--- src/rtl/rng_ctrl_pkg.sv ---
// rng_ctrl_pkg: shared types and widths for the Trivium64 RNG bank
// reseed controller (state enum, seed/word widths, counter width).
package rng_ctrl_pkg;

    localparam int SEED_W = 80;
    localparam int WORD_W = 64;
    localparam int RC_W   = 16;

    typedef enum logic [2:0] {
        ST_SEED_WAIT = 3'd0,
        ST_LOAD      = 3'd1,
        ST_WARMUP    = 3'd2,
        ST_RUN       = 3'd3,
        ST_DRAIN     = 3'd4
    } state_e;

endpackage

--- src/rtl/rng_mask_buf.sv ---
// rng_mask_buf: one-entry output register for mask words.
// Ports: load/din fill the entry, valid/ready/dout form the consumer side.
module rng_mask_buf #(
    parameter int W = 320
) (
    input  logic         clk,
    input  logic         rst_n,
    input  logic         load,
    input  logic [W-1:0] din,
    input  logic         ready,
    output logic         valid,
    output logic [W-1:0] dout
);

    logic         valid_q, valid_d;
    logic [W-1:0] data_q, data_d;

    always_comb begin
        valid_d = valid_q;
        data_d  = data_q;
        if (load) begin
            valid_d = 1'b1;
            data_d  = din;
        end else if (valid_q && ready) begin
            valid_d = 1'b0;
        end
    end

    always_ff @(posedge clk or negedge rst_n) begin
        if (!rst_n) begin
            valid_q <= 1'b0;
            data_q  <= '0;
        end else begin
            valid_q <= valid_d;
            data_q  <= data_d;
        end
    end

    assign valid = valid_q;
    assign dout  = data_q;

endmodule

--- src/rtl/rng_reseed_ctrl.sv ---
// rng_reseed_ctrl: seeds the Trivium64 bank, waits out warm-up, streams
// one bank word per handshake and forces reseeds by count or request.
module rng_reseed_ctrl
    import rng_ctrl_pkg::*;
#(
    parameter int INSTANCES       = 5,
    parameter int RESEED_INTERVAL = 1024,
    parameter int WARMUP_TIMEOUT  = 4096
) (
    input  logic                        clk,
    input  logic                        rst_n,
    input  logic                        seed_valid,
    input  logic [INSTANCES*SEED_W-1:0] seed_data,
    output logic                        seed_ready,
    input  logic                        force_reseed,
    output logic                        rng_enable,
    output logic                        rng_reseed,
    output logic [INSTANCES*SEED_W-1:0] rng_seed,
    input  logic                        rng_is_ready,
    input  logic [INSTANCES*WORD_W-1:0] rng_random,
    output logic                        mask_valid,
    input  logic                        mask_ready,
    output logic [INSTANCES*WORD_W-1:0] mask_data,
    output logic                        busy,
    output logic                        timeout_err,
    output logic [RC_W-1:0]             reseed_count
);

    localparam int SW = INSTANCES * SEED_W;
    localparam int RW = INSTANCES * WORD_W;
    localparam logic [16:0] INTERVAL = 17'(RESEED_INTERVAL);
    localparam logic [15:0] WU_LAST  = 16'(WARMUP_TIMEOUT - 1);

    state_e          state_q, state_d;
    logic [16:0]     word_cnt_q, word_cnt_d;
    logic [15:0]     warmup_cnt_q, warmup_cnt_d;
    logic            pend_q, pend_d;
    logic            timeout_err_q, timeout_err_d;
    logic [RC_W-1:0] reseed_count_q, reseed_count_d;
    logic [SW-1:0]   seed_q, seed_d;
    logic            seed_ready_q, seed_ready_d;
    logic            busy_q, busy_d;
    logic            load;

    // Take a new word only when the entry is free or leaving this cycle.
    assign load = (state_q == ST_RUN)
                && (!mask_valid || mask_ready)
                && (word_cnt_q < INTERVAL)
                && !pend_q;

    always_comb begin
        state_d        = state_q;
        word_cnt_d     = word_cnt_q;
        warmup_cnt_d   = warmup_cnt_q;
        pend_d         = pend_q;
        timeout_err_d  = timeout_err_q;
        reseed_count_d = reseed_count_q;
        seed_d         = seed_q;
        unique case (state_q)
            ST_SEED_WAIT: begin
                if (seed_valid && seed_ready_q) begin
                    seed_d        = seed_data;
                    timeout_err_d = 1'b0;
                    pend_d        = 1'b0;
                    state_d       = ST_LOAD;
                end
            end
            ST_LOAD: begin
                word_cnt_d   = '0;
                warmup_cnt_d = '0;
                pend_d       = 1'b0;
                if (reseed_count_q != '1) begin
                    reseed_count_d = reseed_count_q + 1'b1;
                end
                state_d = ST_WARMUP;
            end
            ST_WARMUP: begin
                warmup_cnt_d = warmup_cnt_q + 16'd1;
                if (rng_is_ready) begin
                    state_d = ST_RUN;
                end else if (warmup_cnt_q == WU_LAST) begin
                    timeout_err_d = 1'b1;
                    state_d       = ST_SEED_WAIT;
                end
            end
            ST_RUN: begin
                if (load) begin
                    word_cnt_d = word_cnt_q + 17'd1;
                end
                if (force_reseed) begin
                    pend_d = 1'b1;
                end
                if (word_cnt_q == INTERVAL || pend_q) begin
                    state_d = ST_DRAIN;
                end
            end
            ST_DRAIN: begin
                if (!mask_valid || mask_ready) begin
                    state_d = ST_SEED_WAIT;
                end
            end
            default: state_d = ST_SEED_WAIT;
        endcase
        // Moore outputs registered from the next state.
        seed_ready_d = (state_d == ST_SEED_WAIT);
        busy_d       = (state_d != ST_RUN);
    end

    always_ff @(posedge clk or negedge rst_n) begin
        if (!rst_n) begin
            state_q        <= ST_SEED_WAIT;
            word_cnt_q     <= '0;
            warmup_cnt_q   <= '0;
            pend_q         <= 1'b0;
            timeout_err_q  <= 1'b0;
            reseed_count_q <= '0;
            seed_q         <= '0;
            seed_ready_q   <= 1'b0;
            busy_q         <= 1'b1;
        end else begin
            state_q        <= state_d;
            word_cnt_q     <= word_cnt_d;
            warmup_cnt_q   <= warmup_cnt_d;
            pend_q         <= pend_d;
            timeout_err_q  <= timeout_err_d;
            reseed_count_q <= reseed_count_d;
            seed_q         <= seed_d;
            seed_ready_q   <= seed_ready_d;
            busy_q         <= busy_d;
        end
    end

    rng_mask_buf #(
        .W (RW)
    ) u_buf (
        .clk   (clk),
        .rst_n (rst_n),
        .load  (load),
        .din   (rng_random),
        .ready (mask_ready),
        .valid (mask_valid),
        .dout  (mask_data)
    );

    assign rng_reseed   = (state_q == ST_LOAD);
    assign rng_enable   = (state_q == ST_LOAD) || (state_q == ST_WARMUP) || load;
    assign rng_seed     = seed_q;
    assign seed_ready   = seed_ready_q;
    assign busy         = busy_q;
    assign timeout_err  = timeout_err_q;
    assign reseed_count = reseed_count_q;

endmodule

--- config.mk ---
export PLATFORM = ihp-sg13g2
export DESIGN_NAME = rng_reseed_ctrl
export DESIGN_NICKNAME = d
export VERILOG_FILES = /design/src/rtl/rng_ctrl_pkg.sv /design/src/rtl/rng_mask_buf.sv /design/src/rtl/rng_reseed_ctrl.sv
export SDC_FILE = /design/constraint.sdc
export NUM_CORES = 2
export LEC_CHECK = 0
export ABC_AREA = 1
export BUFFER_PORTS_ARGS = -buffer_cell sg13g2_buf_2
export CAP_MARGIN = 20
export CELL_PAD_IN_SITES_DETAIL_PLACEMENT = 1
export CELL_PAD_IN_SITES_GLOBAL_PLACEMENT = 1
export CORE_AREA = 17 17 480 483
export DETAILED_ROUTE_END_ITERATION = 6
export DIE_AREA = 0 0 497 500
export PLACE_DENSITY_LB_ADDON = 0.1
export SYNTH_ARGS = -nofsm -noshare
export SYNTH_HDL_FRONTEND = slang
export SYNTH_SLANG_ARGS = --single-unit
--- constraint.sdc ---
create_clock -name clk -period 5.2 [get_ports clk]
set_input_delay 1.04 -clock clk [delete_from_list [all_inputs] [get_ports clk]]
set_output_delay 1.04 -clock clk [all_outputs]
set_load 0.02 [all_outputs]
# == Word level (Yosys, flattened, before mapping) ==
# Cells that the tools add are included.
# classes
reduce_logical,23
magnitude_cmp,1
multipliers,0
n_div,0
bitwise,0
n_mux,17
n_shift,0
addsub,3
eq_ne,13
# ops
operator,n
$pmux 17 s2,1
$add 16x1->16 const B,2
$pmux 16 s2,1
$add 17x1->17 const B,1
$eq 17x11->1 const B,1
$lt 17x11->1 const B,1
$mux 17,1
$eq 16x12->1 const B,1
$ne 16x16->1 const B,1
$mux 3,5
$pmux 3 s5,1
$ne 2x2->1 const B,5
$reduce_bool 2->1,4
$eq 3x2->1 const B,2
$logic_not 3->1,2
$mux 1,6
$reduce_and 2->1,3
$logic_and 1x1->1,5
$logic_or 1x1->1,4
$reduce_and 4->1,1
$eq 3x1->1 const B,1
$eq 3x3->1 const B,1
$ne 3x2->1 const B,1
$pmux 1 s3,1
other kinds (4),5
# word_totals
inputBits,726
latchBits,0
mem_bits_ro,0
elab_cells,68
reg_bits,777
out_inout_bits,742
mem_bits_rw,0
mem_count,0

# == Logic depth before layout (Yosys ltp) ==
# depth
depth_word,7
ltp_mapped,14
ltp_nobuf,12

# == By module ==
# Synthesis repeated with hierarchy kept, for this count alone.
# hier_totals
hier_cells,2542
hier_area_um2,59615.7
# modules_own_cells
mod,area_each_um2,seq_area_each_um2,instances,cells_per_inst
rng_reseed_ctrl,32356.2,22338.9,1,1186
rng_mask_buf,27259.5,15725.4,1,1356

# == Least setup slack after synthesis ==
# OpenSTA, ideal clock, no wires.
# synth_path
path_type,input to output
start,input mask_ready
end,output rng_enable
path_slack_ps,2363
t_arrival_ps,1797
required_time_ps,4160
stages,7
n_path_buf,3
cell_sequence,nor2b_1 > nor4_1 > nand2_1 > buf_2 > buf_1 > buf_1 > nand2_1
# synth_via
elab_chain_cells,5
# synth_lines
element,line,text
start: declaration,rng_reseed_ctrl.sv:22,"input logic mask_ready,"
$logic_or 1x1->1,rng_reseed_ctrl.sv:47,&& (!mask_valid || mask_ready)
$logic_and 1x1->1,rng_reseed_ctrl.sv:47,
$logic_and 1x1->1,rng_reseed_ctrl.sv:48,&& (word_cnt_q < INTERVAL)
$logic_and 1x1->1,rng_reseed_ctrl.sv:49,&& !pend_q;
$logic_or 1x1->1,rng_reseed_ctrl.sv:146,assign rng_enable = (state_q == ST_LOAD) || (state_q == ST_WARMUP) || load;
end: declaration,rng_reseed_ctrl.sv:16,"output logic rng_enable,"
# Every way passes these cells.

# == Worst setup path in the final report ==
# layout_path
start,input mask_ready
end,"register u_buf.data_q[279], in the netlist u_buf.dout[279]"
# layout_via
elab_chain_cells,4
# layout_lines
element,line,text
$logic_or 1x1->1,rng_reseed_ctrl.sv:47,
$logic_and 1x1->1,rng_reseed_ctrl.sv:47,
$logic_and 1x1->1,rng_reseed_ctrl.sv:48,
$logic_and 1x1->1,rng_reseed_ctrl.sv:49,
end signal: assignment,rng_mask_buf.sv:35,data_q <= data_d;
end: declaration,rng_mask_buf.sv:16,"logic [W-1:0] data_q, data_d;"
# Every way passes these cells.
# A chain may end at the register's enable or synchronous reset.

==> flow_metrics.tcl <==
set metrics [dict create \
    die_x_um 497 \
    status "complete, but fails checks" \
    power.leakage_nw 9020 \
    drc 0 \
    gp_congestion 0.649 \
    grt_pass1_vias 24400 \
    drv_fanout 1 \
    total_power_mw 26.3 \
    nets 4354 \
    worst_setup_path_start_kind "input port" \
    synth_area_mm2 0.0544 \
    rsz0062_at_grt "false" \
    diodes 0 \
    ios 1468 \
    path_clk_slew_ns 0.03 \
    taps 0 \
    layout_commonest_cell "buf_2" \
    fin_ws_ns 2.13 \
    wire_per_inst_um 54.3 \
    portBuffers 1467 \
    peakVddDrop_mv 3.68 \
    period_minus_slack_ns 3.07 \
    rows 122 \
    vias 21600 \
    maxSlewViolCount 0 \
    cp-end-kind "flop" \
    drive_gt1_frac 0.445 \
    fillers 14100 \
    postCtsHoldBufs 0 \
    dieArea_mm2 0.249 \
    totalWireLength_mm 198 \
    p_per_area_mw_per_mm2 353 \
    critical-path-slowest-cell "buf_1" \
    ys_seq_area_frac 0.700 \
    hpwlAfterDp_mm 171 \
    die_h_um 500 \
    vias_per_cell 5.94 \
    setup_violations 0 \
    cp_max_fo 8 \
    ys_ff_latch 777 \
    grt_overflow 0 \
    htreeDepth 4 \
    cp.arrival_ns 3.32 \
    finalClockSkew_ns 0.0129 \
    cts_buffers 115 \
    drv_cap 0 \
    tns_ns 0 \
    crit_required_ns 5.45 \
    start_util 0.255 \
    cp_common_cell "buf_1" \
    ant_nets 0 \
    insertion_delay_ns 0.37 \
    grt_usage 0.0988 \
    violations "fanout limit" \
    cts_tree "built" \
    final_cell_mix "buf_2, dfrbpq_1, mux2_1" \
    ys_warn_count 1 \
    ctsResizeCount 0 \
    hp-class "reg2reg" \
    cts_sinks 777 \
    avgSynthCellArea_um2 28.8 \
    grt_max_degree 17 \
    ys_types 24 \
    antenna_found_initial 10 \
    fmax_mhz 326 \
    postSynthCellCount 1887 \
    path_class "in2reg" \
    area_growth_pct 37.3 \
    core_mm2 0.213 \
    path_cells "buf_2, nor2b_1, nor4_1, nand2_1, buf_1, buf_1, buf_1, buf_1, buf_1, buf_1, buf_1, buf_1, mux2_1" \
    cts_setup_buffers 0 \
    syn_nets 2613 \
    slew_headroom 0.815 \
    first_pass_iters 4 \
    crit_path_max_incr_delay_ns 0.27 \
    cts_root_buf "buf_16" \
    clockBufferDepth 3 \
    pre_cts_ws_ns 1.69 \
    first_iter_violations 906 \
    grt_pass1_wl_mm 259 \
    worst_pin_slew_ns 0.465 \
    hold_viol 0 \
    period_share 0.590 \
]
==> kinds of logic (layout without fill, tap and decap cells) <==
logic type / Yosys count / count (layout) / share of synthesized area
buf+inv: 163 / 1918 / 0.0217
flops: 777 / 777 / 0.700
mux: 720 / 720 / 0.240
xor+xnor: 13 / 13 / 0.00347
compound gates: 34 / 34 / 0.00571
simple gates: 180 / 180 / 0.0287
==> synthesized netlist by cell type <==
cell | count | area (µm²)
a21oi_1 | 12 | 109
a22oi_1 | 1 | 10.8
buf_1 | 97 | 704
buf_16 | 1 | 45.4
buf_2 | 3 | 27.2
buf_4 | 3 | 43.5
buf_8 | 2 | 47.2
dfrbpq_1 | 777 | 38100
inv_1 | 57 | 310
mux2_1 | 720 | 13100
nand2_1 | 63 | 457
nand2_2 | 12 | 131
nand2b_1 | 4 | 36.3
nand3_1 | 39 | 354
nand3b_1 | 2 | 25.4
nand4_1 | 9 | 98.0
nor2_1 | 29 | 210
nor2b_1 | 4 | 36.3
nor3_1 | 8 | 72.6
nor3_2 | 6 | 98.0
nor4_1 | 4 | 43.5
o21ai_1 | 21 | 191
xnor2_1 | 10 | 145
xor2_1 | 3 | 43.5
==> metal layers <==
layer	vias up	global-route usage	routed length, µm
Metal1	10700	-	-
Metal2	10700	0.232	103000
Metal3	217	0.168	92100
Metal4	22	0.000533	2460
Metal5	-	0	327
==> worst max-delay path, delay by kind of cell <==
family | cells | cell delay [ns]
buf+inv | 9 | 1.83
simple gates | 3 | 0.20
mux | 1 | 0.22
==> area by class of cell <==
class	instances	area, µm²	area share
clock buffers	130	5900	0.0790
multi-input cells	947	15100	0.203
flip-flops and latches	777	38100	0.510
repair buffers	1730	15200	0.204
clock inverters	1	5.44	0.0000729
inverters	57	310	0.00416
==> power by group <==
group          switching, mW  internal, mW  total, mW
combinational           4.23          3.50       7.73
sequential              1.03          12.0       13.1
clock                   1.91          3.62       5.54
==> flip-flops by register name (all words and copies together) (netlist names) <==
name,cells
rng_seed,400
reseed_count,16
u_buf.dout,320
busy,1
timeout_err,1
state_q,3
u_buf.valid,1
seed_ready,1
pend_q,1
word_cnt_q,17
warmup_cnt_q,16
==> final timing paths <==
path                                     start               to  slack (ns)  cells after the start
worst max register to register      state_q[0]  u_buf.dout[279]        2.59                     14
worst max-delay path                mask_ready  u_buf.dout[279]        2.13                     13
worst min-delay path            word_cnt_q[12]   word_cnt_q[12]        0.29                      2
min in group asynchronous                rst_n  u_buf.dout[200]        1.21                      2
max in group asynchronous                rst_n    rng_seed[234]        2.90                      6
worst min register to register  word_cnt_q[12]   word_cnt_q[12]        0.29                      2
==> through the flow <==
step / hold slack, ns / util / area [µm²] / std cells
2_1_floorplan: 0.254 / - / 54400 / 1887
3_3_place_gp: 0.264 / 0.322 / 68700 / 3511
3_5_place_dp: 0.281 / 0.322 / 68700 / 3511
4_1_cts: 0.290 / 0.350 / 74600 / 3642
5_1_grt: 0.303 / 0.350 / 74600 / 3642
6_report: 0.286 / 0.350 / 74600 / 3642
Note: power is estimated with default switching activity, not from simulation.
